--- src/rtl/tff_pkg.sv ---
// Shared definitions for toggle-cell based counters: direction encoding
// and the helper that turns a desired next value into a toggle vector.
package tff_pkg;

  localparam logic DIR_DOWN = 1'b0;
  localparam logic DIR_UP   = 1'b1;

  // Widest vector the shared helper handles; callers zero-extend and truncate.
  localparam int TFF_MAX_WIDTH = 32;

  typedef logic [TFF_MAX_WIDTH-1:0] tff_vec_t;

  // A T cell holding cur reaches nxt when toggled by cur ^ nxt.
  function automatic tff_vec_t tff_toggle_for(input tff_vec_t cur, input tff_vec_t nxt);
    return cur ^ nxt;
  endfunction

endpackage

--- src/rtl/tff_cell.sv ---
// Single-bit T flip-flop with synchronous active-high reset to 0.
module tff_cell (
  input  logic clk,
  input  logic rst,
  input  logic t,
  output logic q
);

  // Toggle on t, clear on rst.
  always_ff @(posedge clk) begin
    if (rst) begin
      q <= 1'b0;
    end else begin
      q <= q ^ t;
    end
  end

endmodule

--- src/rtl/tff_updown_counter.sv ---
// Loadable modulo-N up/down counter built from a column of T cells.
// All count behaviour is expressed as a toggle vector fed to the cells;
// tc predicts a wrap on the next edge and wrap is its registered copy.
module tff_updown_counter
  import tff_pkg::*;
#(
  parameter int WIDTH  = 4,
  parameter int MODULO = 10
) (
  input  logic             clk,
  input  logic             rst,
  input  logic             en,
  input  logic             up,
  input  logic             load,
  input  logic [WIDTH-1:0] din,
  output logic [WIDTH-1:0] q,
  output logic             tc,
  output logic             wrap
);

  // Refuse to build with a count range the register cannot hold.
  if (WIDTH < 1 || WIDTH > TFF_MAX_WIDTH) begin : g_bad_width
    $error("tff_updown_counter: WIDTH must be 1..32");
  end
  if (MODULO < 2 || 64'(MODULO) > (64'(1) << WIDTH)) begin : g_bad_modulo
    $error("tff_updown_counter: MODULO must satisfy 2 <= MODULO <= 2**WIDTH");
  end

  localparam logic [WIDTH-1:0] MAX_VAL = WIDTH'(MODULO - 1);
  localparam logic [WIDTH:0]   MOD_EXT = (WIDTH + 1)'(MODULO);

  logic [WIDTH-1:0] din_clamped;
  logic [WIDTH-1:0] up_t;
  logic [WIDTH-1:0] dn_t;
  logic [WIDTH-1:0] t;
  logic             run_and;
  logic             run_nor;
  logic             at_max;
  logic             at_zero;

  assign at_max  = (q == MAX_VAL);
  assign at_zero = (q == '0);

  // Out-of-range load values saturate to the top of the count range.
  always_comb begin
    din_clamped = din;
    if ({1'b0, din} >= MOD_EXT) begin
      din_clamped = MAX_VAL;
    end
  end

  // Binary increment/decrement toggles: a bit flips when all lower bits are 1 (up) or 0 (down).
  always_comb begin
    up_t    = '0;
    dn_t    = '0;
    run_and = 1'b1;
    run_nor = 1'b1;
    for (int i = 0; i < WIDTH; i++) begin
      up_t[i] = run_and;
      dn_t[i] = run_nor;
      run_and = run_and & q[i];
      run_nor = run_nor & ~q[i];
    end
  end

  // Toggle-vector mux: load beats count; the wrap branches jump to 0 or MODULO-1.
  always_comb begin
    t = '0;
    if (load) begin
      t = WIDTH'(tff_toggle_for(TFF_MAX_WIDTH'(q), TFF_MAX_WIDTH'(din_clamped)));
    end else if (en) begin
      if (up == DIR_UP) begin
        t = at_max ? q : up_t;
      end else begin
        t = at_zero ? MAX_VAL : dn_t;
      end
    end
  end

  // Terminal count: the next edge will wrap.
  always_comb begin
    tc = 1'b0;
    if (en && !load) begin
      tc = ((up == DIR_UP) && at_max) || ((up == DIR_DOWN) && at_zero);
    end
  end

  // One T cell per count bit.
  for (genvar i = 0; i < WIDTH; i++) begin : g_cell
    tff_cell u_cell (
      .clk (clk),
      .rst (rst),
      .t   (t[i]),
      .q   (q[i])
    );
  end

  // Wrap pulse is the registered terminal count.
  always_ff @(posedge clk) begin
    if (rst) begin
      wrap <= 1'b0;
    end else begin
      wrap <= tc;
    end
  end

endmodule

--- config.mk ---
export PLATFORM = asap7
export DESIGN_NAME = tff_updown_counter
export DESIGN_NICKNAME = d
export VERILOG_FILES = /design/src/rtl/tff_pkg.sv /design/src/rtl/tff_cell.sv /design/src/rtl/tff_updown_counter.sv
export SDC_FILE = /design/constraint.sdc
export NUM_CORES = 1
export LEC_CHECK = 0
export BUFFER_PORTS_ARGS = -buffer_cell BUFx4_ASAP7_75t_R
export CAP_MARGIN = 20
export CORE_AREA = 1 1 5.1 5.3
export CORNER = TC
export DETAILED_ROUTE_END_ITERATION = 7
export DIE_AREA = 0 0 6.1 6.3
export MAX_ROUTING_LAYER = M5
export PLACE_DENSITY = 0.66
export SLEW_MARGIN = 15
export SYNTH_ARGS = -nofsm -noshare
export SYNTH_HDL_FRONTEND = slang
export SYNTH_HIERARCHICAL = 1
export SYNTH_MINIMUM_KEEP_SIZE = 0
export SYNTH_SLANG_ARGS = --single-unit
--- constraint.sdc ---
# times in ps, capacitances in fF
create_clock -name clk -period 244 [get_ports clk]
set_input_delay 24.4 -clock clk [delete_from_list [all_inputs] [get_ports clk]]
set_output_delay 24.4 -clock clk [all_outputs]
set_load 0.5 [all_outputs]
--- asap7_excerpts/config.mk ---
# Some lines of asap7/config.mk
# The design's config.mk overrides what is set with ?=.
export DONT_USE_CELLS          = *x1p*_ASAP7* *xp*_ASAP7*
export DONT_USE_CELLS          += SDF* ICG*
export IO_PLACER_H             ?= M4
export IO_PLACER_V             ?= M5
export MIN_ROUTING_LAYER       ?= M2
export MIN_CLK_ROUTING_LAYER   ?= M4
export MAX_ROUTING_LAYER       ?= M7
--- asap7_excerpts/tech.lef ---
# Some lines of asap7/lef/asap7_tech_1x_201209.lef
LAYER M1
  TYPE ROUTING ;
  DIRECTION VERTICAL ;
  PITCH 0.036 ;
  WIDTH 0.018 ;
END M1
LAYER M2
  TYPE ROUTING ;
  DIRECTION HORIZONTAL ;
  WIDTH 0.018 ;
  PITCH 0.045 0.036 ;
END M2
LAYER M3
  TYPE ROUTING ;
  DIRECTION VERTICAL ;
  PITCH 0.036 ;
  WIDTH 0.018 ;
END M3
LAYER M4
  TYPE ROUTING ;
  DIRECTION HORIZONTAL ;
  PITCH 0.048 ;
  WIDTH 0.024 ;
END M4
LAYER M5
  TYPE ROUTING ;
  DIRECTION VERTICAL ;
  PITCH 0.048 ;
  WIDTH 0.024 ;
END M5
LAYER M6
  TYPE ROUTING ;
  DIRECTION HORIZONTAL ;
  PITCH 0.064 ;
  WIDTH 0.032 ;
END M6
LAYER M7
  TYPE ROUTING ;
  DIRECTION VERTICAL ;
  PITCH 0.064 ;
  WIDTH 0.032 ;
  TYPE ROUTING ;
  DIRECTION VERTICAL ;
END M7
# Some lines of asap7/lef/asap7sc7p5t_28_R_1x_220121a.lef
SITE asap7sc7p5t
  CLASS CORE ;
  SIZE 0.054 BY 0.270 ;
END asap7sc7p5t
--- asap7_excerpts/setRC.tcl ---
# Some lines of asap7/setRC.tcl
# Resistance in kohm and capacitance in fF, per um of wire. Final timing uses extracted values instead.
set_layer_rc -layer M2 -resistance 4.62311E-02 -capacitance 1.84542E-01
set_layer_rc -layer M3 -resistance 3.63251E-02 -capacitance 1.53955E-01
set_layer_rc -layer M4 -resistance 2.03083E-02 -capacitance 1.89434E-01
set_layer_rc -layer M5 -resistance 1.93005E-02 -capacitance 1.71593E-01
set_layer_rc -layer M6 -resistance 1.18619E-02 -capacitance 1.76146E-01
set_layer_rc -layer M7 -resistance 1.25311E-02 -capacitance 1.47030E-01
set_wire_rc -signal -resistance 3.23151E-02 -capacitance 1.73323E-01
set_wire_rc -clock -resistance 5.13971E-02 -capacitance 1.44549E-01
--- asap7_excerpts/cells.lib ---
/* Excerpt of the cell library that the flow read, with its values unchanged. Cells: for some kinds
   of gate, the type with the most total area after synthesis of the first run. It also covers part
   of the worst setup path after synthesis of the first run. Some of that path's arcs have their
   delay table, in full. Further tables are examples, with their first few index points only. All
   files have the units and conditions of the first. Other cells, attributes and tables are omitted.
   */
/* asap7/lib/NLDM/asap7sc7p5t_INVBUF_RVT_TT_nldm_220122.lib.gz */
library (asap7sc7p5t_INVBUF_RVT_TT_nldm_211120) {
  delay_model : table_lookup;
  capacitive_load_unit (1,ff);
  leakage_power_unit : "1pW";
  time_unit : "1ps";
  voltage_unit : "1V";
  nom_temperature : 25;
  nom_voltage : 0.7;
  operating_conditions (PVT_0P7V_25C) {
    process : 1;
    temperature : 25;
    voltage : 0.7;
  }
  lu_table_template (delay_template_7x7_x1) {
    variable_1 : input_net_transition;
    variable_2 : total_output_net_capacitance;
  }
  cell (INVx1_ASAP7_75t_R) {
    area : 0.04374;
    pin (Y) {
      direction : output;
      function : "!A";
      max_capacitance : 46.08;
      timing () {
        related_pin : "A";
        timing_sense : negative_unate;
        timing_type : combinational;
        cell_rise (delay_template_7x7_x1) {
          index_1 ("5, 10, 20, 40, 80, 160, 320");
          index_2 ("0.72, 1.44, 2.88, 5.76, 11.52, 23.04, 46.08");
          values ( \
            "6.90715, 9.84125, 15.5755, 26.9756, 49.6911, 95.0852, 185.841", \
            "8.69936, 11.6159, 17.3129, 28.738, 51.4415, 96.774, 187.526", \
            "11.5932, 15.2686, 21.1646, 32.4575, 55.0418, 100.506, 191.151", \
            "15.6899, 20.6986, 28.2361, 39.9619, 62.513, 107.798, 198.791", \
            "21.0838, 28.1233, 38.7407, 54.3196, 77.9532, 123.03, 213.516", \
            "28.5652, 38.3047, 53.061, 74.7708, 106.1, 154.007, 243.749", \
            "38.8422, 52.0426, 72.259, 102.852, 146.785, 210.057, 305.864" \
          );
        }
      }
    }
    pin (A) {
      direction : input;
      capacitance : 0.619928;
      rise_capacitance : 0.619928;
      fall_capacitance : 0.619647;
    }
  }
}
/* asap7/lib/NLDM/asap7sc7p5t_SEQ_RVT_TT_nldm_220123.lib */
library (asap7sc7p5t_SEQ_RVT_TT_nldm_220123) {
  power_lut_template (passive_power_template_7x1) {
    variable_1 : input_transition_time;
  }
  cell (DFFHQNx1_ASAP7_75t_R) {
    area : 0.2916;
    leakage_power () {
      value : 229.737;
    }
    pin (QN) {
      direction : output;
      function : "IQN";
      max_capacitance : 46.08;
    }
    pin (CLK) {
      direction : input;
      capacitance : 0.474736;
      rise_capacitance : 0.474467;
      fall_capacitance : 0.474736;
      internal_power () {
        when : "(!D * !QN)";
        fall_power (passive_power_template_7x1) {
          index_1 ("5, 10");
          values ( \
            "0.573837, 0.570405" \
          );
        }
      }
    }
    pin (D) {
      direction : input;
      capacitance : 0.558822;
      rise_capacitance : 0.558822;
      fall_capacitance : 0.555706;
    }
    ff (IQN,IQNN) {
      clocked_on : "CLK";
      next_state : "!D";
    }
  }
}
/* asap7/lib/NLDM/asap7sc7p5t_SIMPLE_RVT_TT_nldm_211120.lib.gz */
library (asap7sc7p5t_SIMPLE_RVT_TT_nldm_211120) {
  lu_table_template (delay_template_7x7_x1) {
    variable_1 : input_net_transition;
    variable_2 : total_output_net_capacitance;
  }
  cell (NOR2x2_ASAP7_75t_R) {
    area : 0.1458;
    leakage_power () {
      value : 164.126;
    }
    pin (Y) {
      direction : output;
      function : "(!A * !B)";
      max_capacitance : 92.16;
      timing () {
        related_pin : "B";
        timing_sense : negative_unate;
        timing_type : combinational;
        cell_rise (delay_template_7x7_x1) {
          index_1 ("5, 10, 20, 40, 80, 160, 320");
          index_2 ("1.44, 2.88, 5.76, 11.52, 23.04, 46.08, 92.16");
          values ( \
            "8.34589, 11.2507, 17.0118, 28.2723, 50.7796, 95.738, 185.601", \
            "9.89096, 12.8734, 18.6496, 29.9308, 52.5435, 97.4514, 187.264", \
            "12.4282, 16.01, 21.7877, 33.1574, 55.6265, 100.49, 190.381", \
            "15.8227, 20.4957, 27.949, 39.6375, 62.1807, 107.256, 196.874", \
            "20.1114, 26.5314, 36.6688, 52.0416, 75.9927, 120.925, 210.315", \
            "25.5267, 34.1195, 47.5992, 68.4126, 100.217, 147.987, 238.288", \
            "32.1251, 43.3743, 61.5303, 89.5269, 132.023, 196.224, 293.337" \
          );
        }
      }
    }
    pin (A) {
      direction : input;
      capacitance : 1.93079;
      rise_capacitance : 1.86264;
      fall_capacitance : 1.93079;
    }
    pin (B) {
      direction : input;
      capacitance : 2.05083;
      rise_capacitance : 2.05083;
      fall_capacitance : 2.04352;
    }
  }
  cell (XOR2x1_ASAP7_75t_R) {
    area : 0.17496;
    leakage_power () {
      value : 232.071;
    }
    pin (Y) {
      direction : output;
      function : "(A * !B) + (!A * B)";
      max_capacitance : 46.08;
    }
    pin (A) {
      direction : input;
      capacitance : 1.519;
      rise_capacitance : 1.519;
      fall_capacitance : 1.50278;
    }
    pin (B) {
      direction : input;
      capacitance : 1.52258;
      rise_capacitance : 1.52258;
      fall_capacitance : 1.4808;
    }
  }
}
# The excerpt's cells in the synthesized netlist of the first run
# synth_cells_by_type
cell,n,area_um2
DFFHQNx1,5,1.458
NOR2x2,5,0.729
XOR2x1,4,0.700
INVx1,11,0.481
types not in the excerpt (16),27,3.033
all cells,52,6.401

# Cell delays on the worst setup path before layout of the first run
# No wires, ideal clock.
# synth_launch
path_kind,register to register
launch_clk_at_ps,0.0
# synth_path_arcs
cell,arc,edge_in_out,in_slew_ps,output_load_fF,arc_delay_ps,t_out_ps
DFFHQNx1,CLK -> QN,rise -> fall,0.0,2.12,52.8,52.8
INVx1,A -> Y,fall -> rise,29.7,4.68,31.8,84.6
NOR2x2,A -> Y,rise -> fall,45.9,1.94,20.4,105.0
OA211x2,B -> Y,fall -> fall,20.2,0.58,37.8,142.8
OA21x2,A2 -> Y,fall -> fall,12.7,0.57,23.9,166.7
AO21x2,B -> Y,fall -> fall,8.5,1.48,26.3,193.0
XOR2x1,B -> Y,fall -> fall,11.5,2.04,27.4,220.4
NOR2x2,B -> Y,fall -> rise,21.3,0.56,10.4,230.8
# synth_capture
t_arrival_ps,230.8
t_required_ps,223.7
setup_slack_ps,-7.0

==> impl_metrics.ini, run 1 <==
[setup_path]
cp-end-kind = register
cp_cell_sequence = INVx2 > BUFx6f > BUFx3 > AOI21x1 > AO22x1 > AO22x1 > XOR2x1 > NOR2x2
crit_slowest_cell = DFFHQNx1
crit_fanout = 5
crit_required_ps = 268
setup.worst_path.start_class = register
crit_arrival_ps = 262
path_class = reg -> reg
crit_top_cell = AO22x1
critPathMaxStageDelay_ps = 62
r2r_cells = 8

[route]
drc = 0
dr_wl_m4_um = 6
vias = 486
totalWireLength_um = 106
postRouteAntennaNets = 0
wl_m2_um = 43
vias_per_cell = 4.46
drtIter0Drc = 8
m3WireLength_um = 51
dr.pass1.iters = 2
wl_per_cell_um = 0.972

[global_route]
grt.total_usage_pct = 5.23
grt_pass1_vias = 489
grt_overflow = 0
grt_max_degree = 7
grt_pass1_wl_um = 194

[layout]
n_antenna_cell = 0
fin_area_sq_um = 9.91
seqCellArea_sq_um = 1.46
drive_above_1_share_pct = 64.6
syn2layout_area_growth_pct = 54.9
nets = 89
fillerInstances = 93
multi_input_area_sq_um = 4.46

[place]
io_buffers = 14
routabilityCongestion = 0.504
postPlaceCellArea_sq_um = 9.24
hpwl_um = 97.4
preCtsSetupSlack_ps = -4.33

[yosys]
synth_comb_area_leader = simple AND/OR/NAND/NOR gates
yosysTopAreaCell = DFFHQNx1
synth_nets = 61
syn_area_per_cell_sq_um = 0.123
syn_area_sq_um = 6.40
synth_top_area_share_pct = 22.8
synth_cells = 52
yosys.area_share.simple_pct = 29.2
synth_warnings = 36
ys_seq_area_share_pct = 22.8
synth_fa_ha_area_share_pct = 0
synth_compound_area_share_pct = 19.6
synth_area_leaders = DFFHQNx1 (23%), NOR2x2 (11%), XOR2x1 (11%)
synth_seq_cells = 5
netlist-cell-type-count = 20
synth_xor_area_share_pct = 21.0

[sta]
setup_viol = 0
rsz0062_at_grt = false
slew_headroom_pct = 88.0
period_share_pct = 97.9
min_period_ps = 239
finClkSkew_ps = 1.63
max_slew.worst_pin.slew_ps = 38.5
tns_ps = 0
slew_viol_final = 0
postLayoutSetupSlackWorst_ps = 5.13
fmax_mhz = 4190
whs_ps = 15.9
hold_viol_final = 0

[clock_tree]
cts-root-buf = BUFx2
hold_buffers = 0
clk_pin_slew_ps = 12
htreeDepth = 1
clock_latency_ps = 35
cts-buffers-inserted = 3
cts_tree = done
cts_buffer_depth = 2
clock-sinks = 5

[floorplan]
rows = 15
die-area_sq_um = 38.4
core-area_sq_um = 16.4
die_x_um = 6.10
top_level_ports = 15
start_util_pct = 39.0
die_y_um = 6.30

[power]
power.density_nw_per_um2 = 16300
leakage_nw = 9.42
ir_worst_vdd_mv = 4.35

[hold_path]
hold_depth = 2
hp-class = in -> reg

[run_status]
status = complete, no violations

[job]
maxCapViolations = 0
==> path summary, 6_finish.rpt <==
path / startpoint / end / slack, ps
worst min register to register: g_cell[1].u_cell/q / g_cell[1].u_cell/q / 73
worst max-delay path: g_cell[3].u_cell/q / g_cell[1].u_cell/q / 5
worst min-delay path: rst / g_cell[0].u_cell/q / 16
worst max register to register: g_cell[3].u_cell/q / g_cell[1].u_cell/q / 5
==> area by class of cell <==
| class | instances | share of cell area [%] |
|---|---|---|
| multi-input cells | 36 | 45.0 |
| repair buffers | 23 | 23.1 |
| flip-flops and latches | 5 | 14.7 |
| well taps | 30 | 8.82 |
| inverters | 11 | 5.44 |
| clock buffers | 4 | 2.94 |
==> synth_stat cells <==
library cell,n
AND2x2,3
OA211x2,1
AO21x2,1
AO22x1,2
XNOR2x2,2
OA21x2,3
AND2x4,1
XOR2x1,4
DFFHQNx1,5
XOR2x2,2
NAND2x1,1
AO21x1,4
NOR2x2,5
AOI21x1,1
OR2x2,1
NOR2x1,1
OR3x1,1
AND3x1,2
INVx1,11
AND3x4,1
==> report_power, final <==
group	total, mW	switching, mW	internal [mW]	leakage (nW)
sequential	0.0395	0.00539	0.0341	1.12
combinational	0.0965	0.0394	0.0571	8.03
clock	0.0260	0.00961	0.0164	0.273
==> state kept, by name, indices dropped and copies added, names as in the netlist <==
register and flops:
g_cell.u_cell/q 4, wrap 1
==> placed cells by master, fill, tap and decap left out <==
| cell | netlist | layout |
|---|---|---|
| AND2x2 | 3 | 3 |
| AND2x4 | 1 | 1 |
| AND3x1 | 2 | 2 |
| AND3x4 | 1 | 1 |
| AO21x1 | 4 | 4 |
| AO21x2 | 1 | 1 |
| AO22x1 | 2 | 2 |
| AOI21x1 | 1 | 1 |
| BUFx2 | 0 | 4 |
| BUFx3 | 0 | 8 |
| BUFx4 | 0 | 13 |
| BUFx4f | 0 | 1 |
| BUFx6f | 0 | 1 |
| DFFHQNx1 | 5 | 5 |
| INVx1 | 11 | 7 |
| INVx2 | 0 | 4 |
| NAND2x1 | 1 | 1 |
| NOR2x1 | 1 | 1 |
| NOR2x2 | 5 | 5 |
| OA211x2 | 1 | 1 |
| OA21x2 | 3 | 3 |
| OR2x2 | 1 | 1 |
| OR3x1 | 1 | 1 |
| XNOR2x2 | 2 | 2 |
| XOR2x1 | 4 | 4 |
| XOR2x2 | 2 | 2 |
==> kinds of logic after synthesis <==
kind of cell / Yosys count
compound gates: 12
simple gates: 16
buf+inv: 11
flops: 5
xor+xnor: 8
==> through the flow <==
step	instances	util (%)	total power [mW]
2_1_floorplan	52	-	0.0989
3_3_place_gp	102	56.4	0.129
3_5_place_dp	102	56.4	0.130
4_1_cts	108	59.9	0.161
5_1_grt	109	60.4	0.169
6_report	109	60.4	0.162
==> worst max-delay path, delay by kind of cell, from the launching register on <==
| kind | cells | cell delay, ps |
|---|---|---|
| AO/OA/AOI/OAI | 3 | 65 |
| XOR/XNOR | 1 | 29 |
| flip-flops | 1 | 61 |
| AND/OR/NAND/NOR | 1 | 11 |
| buffers and inverters | 3 | 59 |
==> layer usage <==
metal	share of wire (%)	global-route usage, %	vias up
M2	41	8.51	247
M3	48	7.32	20
M6	0	-	0
M1	-	-	210
M5	4.7	1.85	0
M4	5.7	2.18	9
M7	0	-	-
==> what timing repair did <==
action,4_1_cts,5_1_grt
hold endpoints to repair,0,0
pin swaps,2,0
setup endpoints to repair,2,2
setup buffers,2,1
gates resized for setup,5,0
Note: power is estimated with default switching activity, not from simulation.
==> run 2: changes to the inputs <==
SETUP_SLACK_MARGIN = 20.0   (was default)
==> run 2 against run 1 <==
Net effect:
- combinational power increased by 14%
- final area increased by 5.9%
- maximum frequency increased by 0.70%
- first-iteration DRC count unchanged
- clock-buffer cell count unchanged
- hold slack got worse by 0.94 ps
- non-clock buffer count increased by 7
- via count increased by 10%
- worst setup slack improved by 1.7 ps
- power increased by 7.9%
- die area unchanged
- global-route usage increased by 0.58 points
==> impl_metrics.ini, run 2 (synthesized netlist as in run 1, its figures left out) <==
[clock_tree]
clock_latency_ps = 36
htreeDepth = 1
cts_buffer_depth = 2
cts-root-buf = BUFx2
clock-sinks = 5
clk_pin_slew_ps = 14
hold_buffers = 0
cts-buffers-inserted = 3
cts_tree = done

[place]
io_buffers = 14
routabilityCongestion = 0.505
hpwl_um = 95.5

[global_route]
grt_overflow = 0
grt.total_usage_pct = 5.81
grt_max_degree = 7
grt_pass1_vias = 520
grt_pass1_wl_um = 214

[run_status]
status = complete, no violations

[sta]
tns_ps = 0
rsz0062_at_grt = true
slew_viol_final = 0
fmax_mhz = 4220
hold_viol_final = 0
period_share_pct = 97.2
min_period_ps = 237
finClkSkew_ps = 2.31
setup_viol = 0
max_slew.worst_pin.slew_ps = 31.6
slew_headroom_pct = 90.1

[floorplan]
die_y_um = 6.30
die_x_um = 6.10
core-area_sq_um = 16.4
start_util_pct = 39.0
die-area_sq_um = 38.4
rows = 15
top_level_ports = 15

[route]
postRouteAntennaNets = 0
vias_per_cell = 4.62
vias = 536
dr.pass1.iters = 2
drtIter0Drc = 8
totalWireLength_um = 121
drc = 0
wl_per_cell_um = 1.04

[setup_path]
cp_cell_sequence = INVx2 > BUFx3 > AND3x1 > AND2x2 > OA21x2 > AO21x1 > XOR2x1 > NOR2x2
crit_arrival_ps = 261
crit_required_ps = 267
crit_slowest_cell = DFFHQNx1
setup.worst_path.start_class = register
critPathMaxStageDelay_ps = 59
path_class = reg -> reg
crit_fanout = 4
cp-end-kind = register

[job]
maxCapViolations = 0

[layout]
final_common_cell = BUFx3
largestRegisters = g_cell.u_cell/q: 4 flops, wrap: 1 flops
layout_common_cells = BUFx3 (16), BUFx4 (13), INVx1 (6)
drive_above_1_share_pct = 69.8
final_core_util_pct = 64.0
largest_register = g_cell.u_cell/q
syn2layout_area_growth_pct = 64.0
nets = 96
fillerInstances = 90
n_antenna_cell = 0
largest_reg_flops = 4

[hold_path]
hp-class = in -> reg

[power]
ir_worst_vdd_mv = 4.66
leakage_nw = 10.3
power.density_nw_per_um2 = 16600
run 2: cell types whose count changed in the layout (fill, tap and decap cells not counted), sizes merged:
cell and delta:
BUF +7
run 2: final cells by class:
| class | count | area [sq um] | share of cell area (%) |
|---|---|---|---|
| Tap cell | 30 | 0.875 | 8.33 |
| Timing Repair Buffer | 30 | 2.84 | 27.1 |
| Sequential cell | 5 | 1.46 | 13.9 |
| Inverter | 11 | 0.554 | 5.28 |
| Multi-Input combinational cell | 36 | 4.48 | 42.6 |
| Clock buffer | 4 | 0.292 | 2.78 |
run 2: worst paths after layout:
kind / start / to / slack [ps] / cells after the start
worst max register to register: g_cell[0].u_cell/q / g_cell[3].u_cell/q / 7 / 8
worst min-delay path: rst / g_cell[1].u_cell/q / 15 / 2
worst max-delay path: g_cell[0].u_cell/q / g_cell[3].u_cell/q / 7 / 8
worst min register to register: g_cell[3].u_cell/q / g_cell[3].u_cell/q / 87 / 3
run 2: critical path: cells and delay by family, from the launching register on:
| family | cells | cell delay [ps] |
|---|---|---|
| DFF | 1 | 59 |
| buffers and inverters | 2 | 41 |
| xor gates and xnor gates | 1 | 29 |
| AOI/OAI and AO/OA | 2 | 48 |
| and+or+nand+nor | 3 | 47 |
run 2: power by group:
part / total, mW / internal (mW) / switching, mW / leakage (nW)
Clock: 0.0271 / 0.0164 / 0.0106 / 0.273
Combinational: 0.110 / 0.0657 / 0.0439 / 8.95
Sequential: 0.0381 / 0.0340 / 0.00410 / 1.12
Total: 0.175 / 0.116 / 0.0587 / 10.3
run 2: layer usage:
| metal | vias to the layer above | track usage [%] | wire length (um) |
|---|---|---|---|
| M1 | 225 | - | - |
| M2 | 279 | 9.55 | 44 |
| M3 | 25 | 7.81 | 60 |
| M4 | 7 | 1.72 | 11 |
| M5 | 0 | 3.05 | 6 |
| M6 | 0 | - | 0 |
| M7 | - | - | 0 |
run 2: per-stage QoR:
stage | hold WS, ps | setup WS [ps] | area [sq um] | power [mW] | cells
after global placement | 54.9 | 2.13 | 9.36 | 0.132 | 103
final | 15.0 | 6.79 | 10.5 | 0.175 | 116
after global routing | 14.2 | -0.617 | 10.5 | 0.182 | 116
after CTS | 15.6 | 11.0 | 10.3 | 0.172 | 114
after floorplan | 20.5 | 5.73 | 6.44 | 0.0996 | 52
after detailed placement | 54.8 | 0.832 | 9.36 | 0.132 | 103
run 2: repair_timing:
item                                    in CTS  in global routing
endpoints found under the setup margin       4                  4
gates cloned                                 0                  0
setup buffers                                7                  2
gates resized for setup                      4                  0
pin swaps                                    7                  3
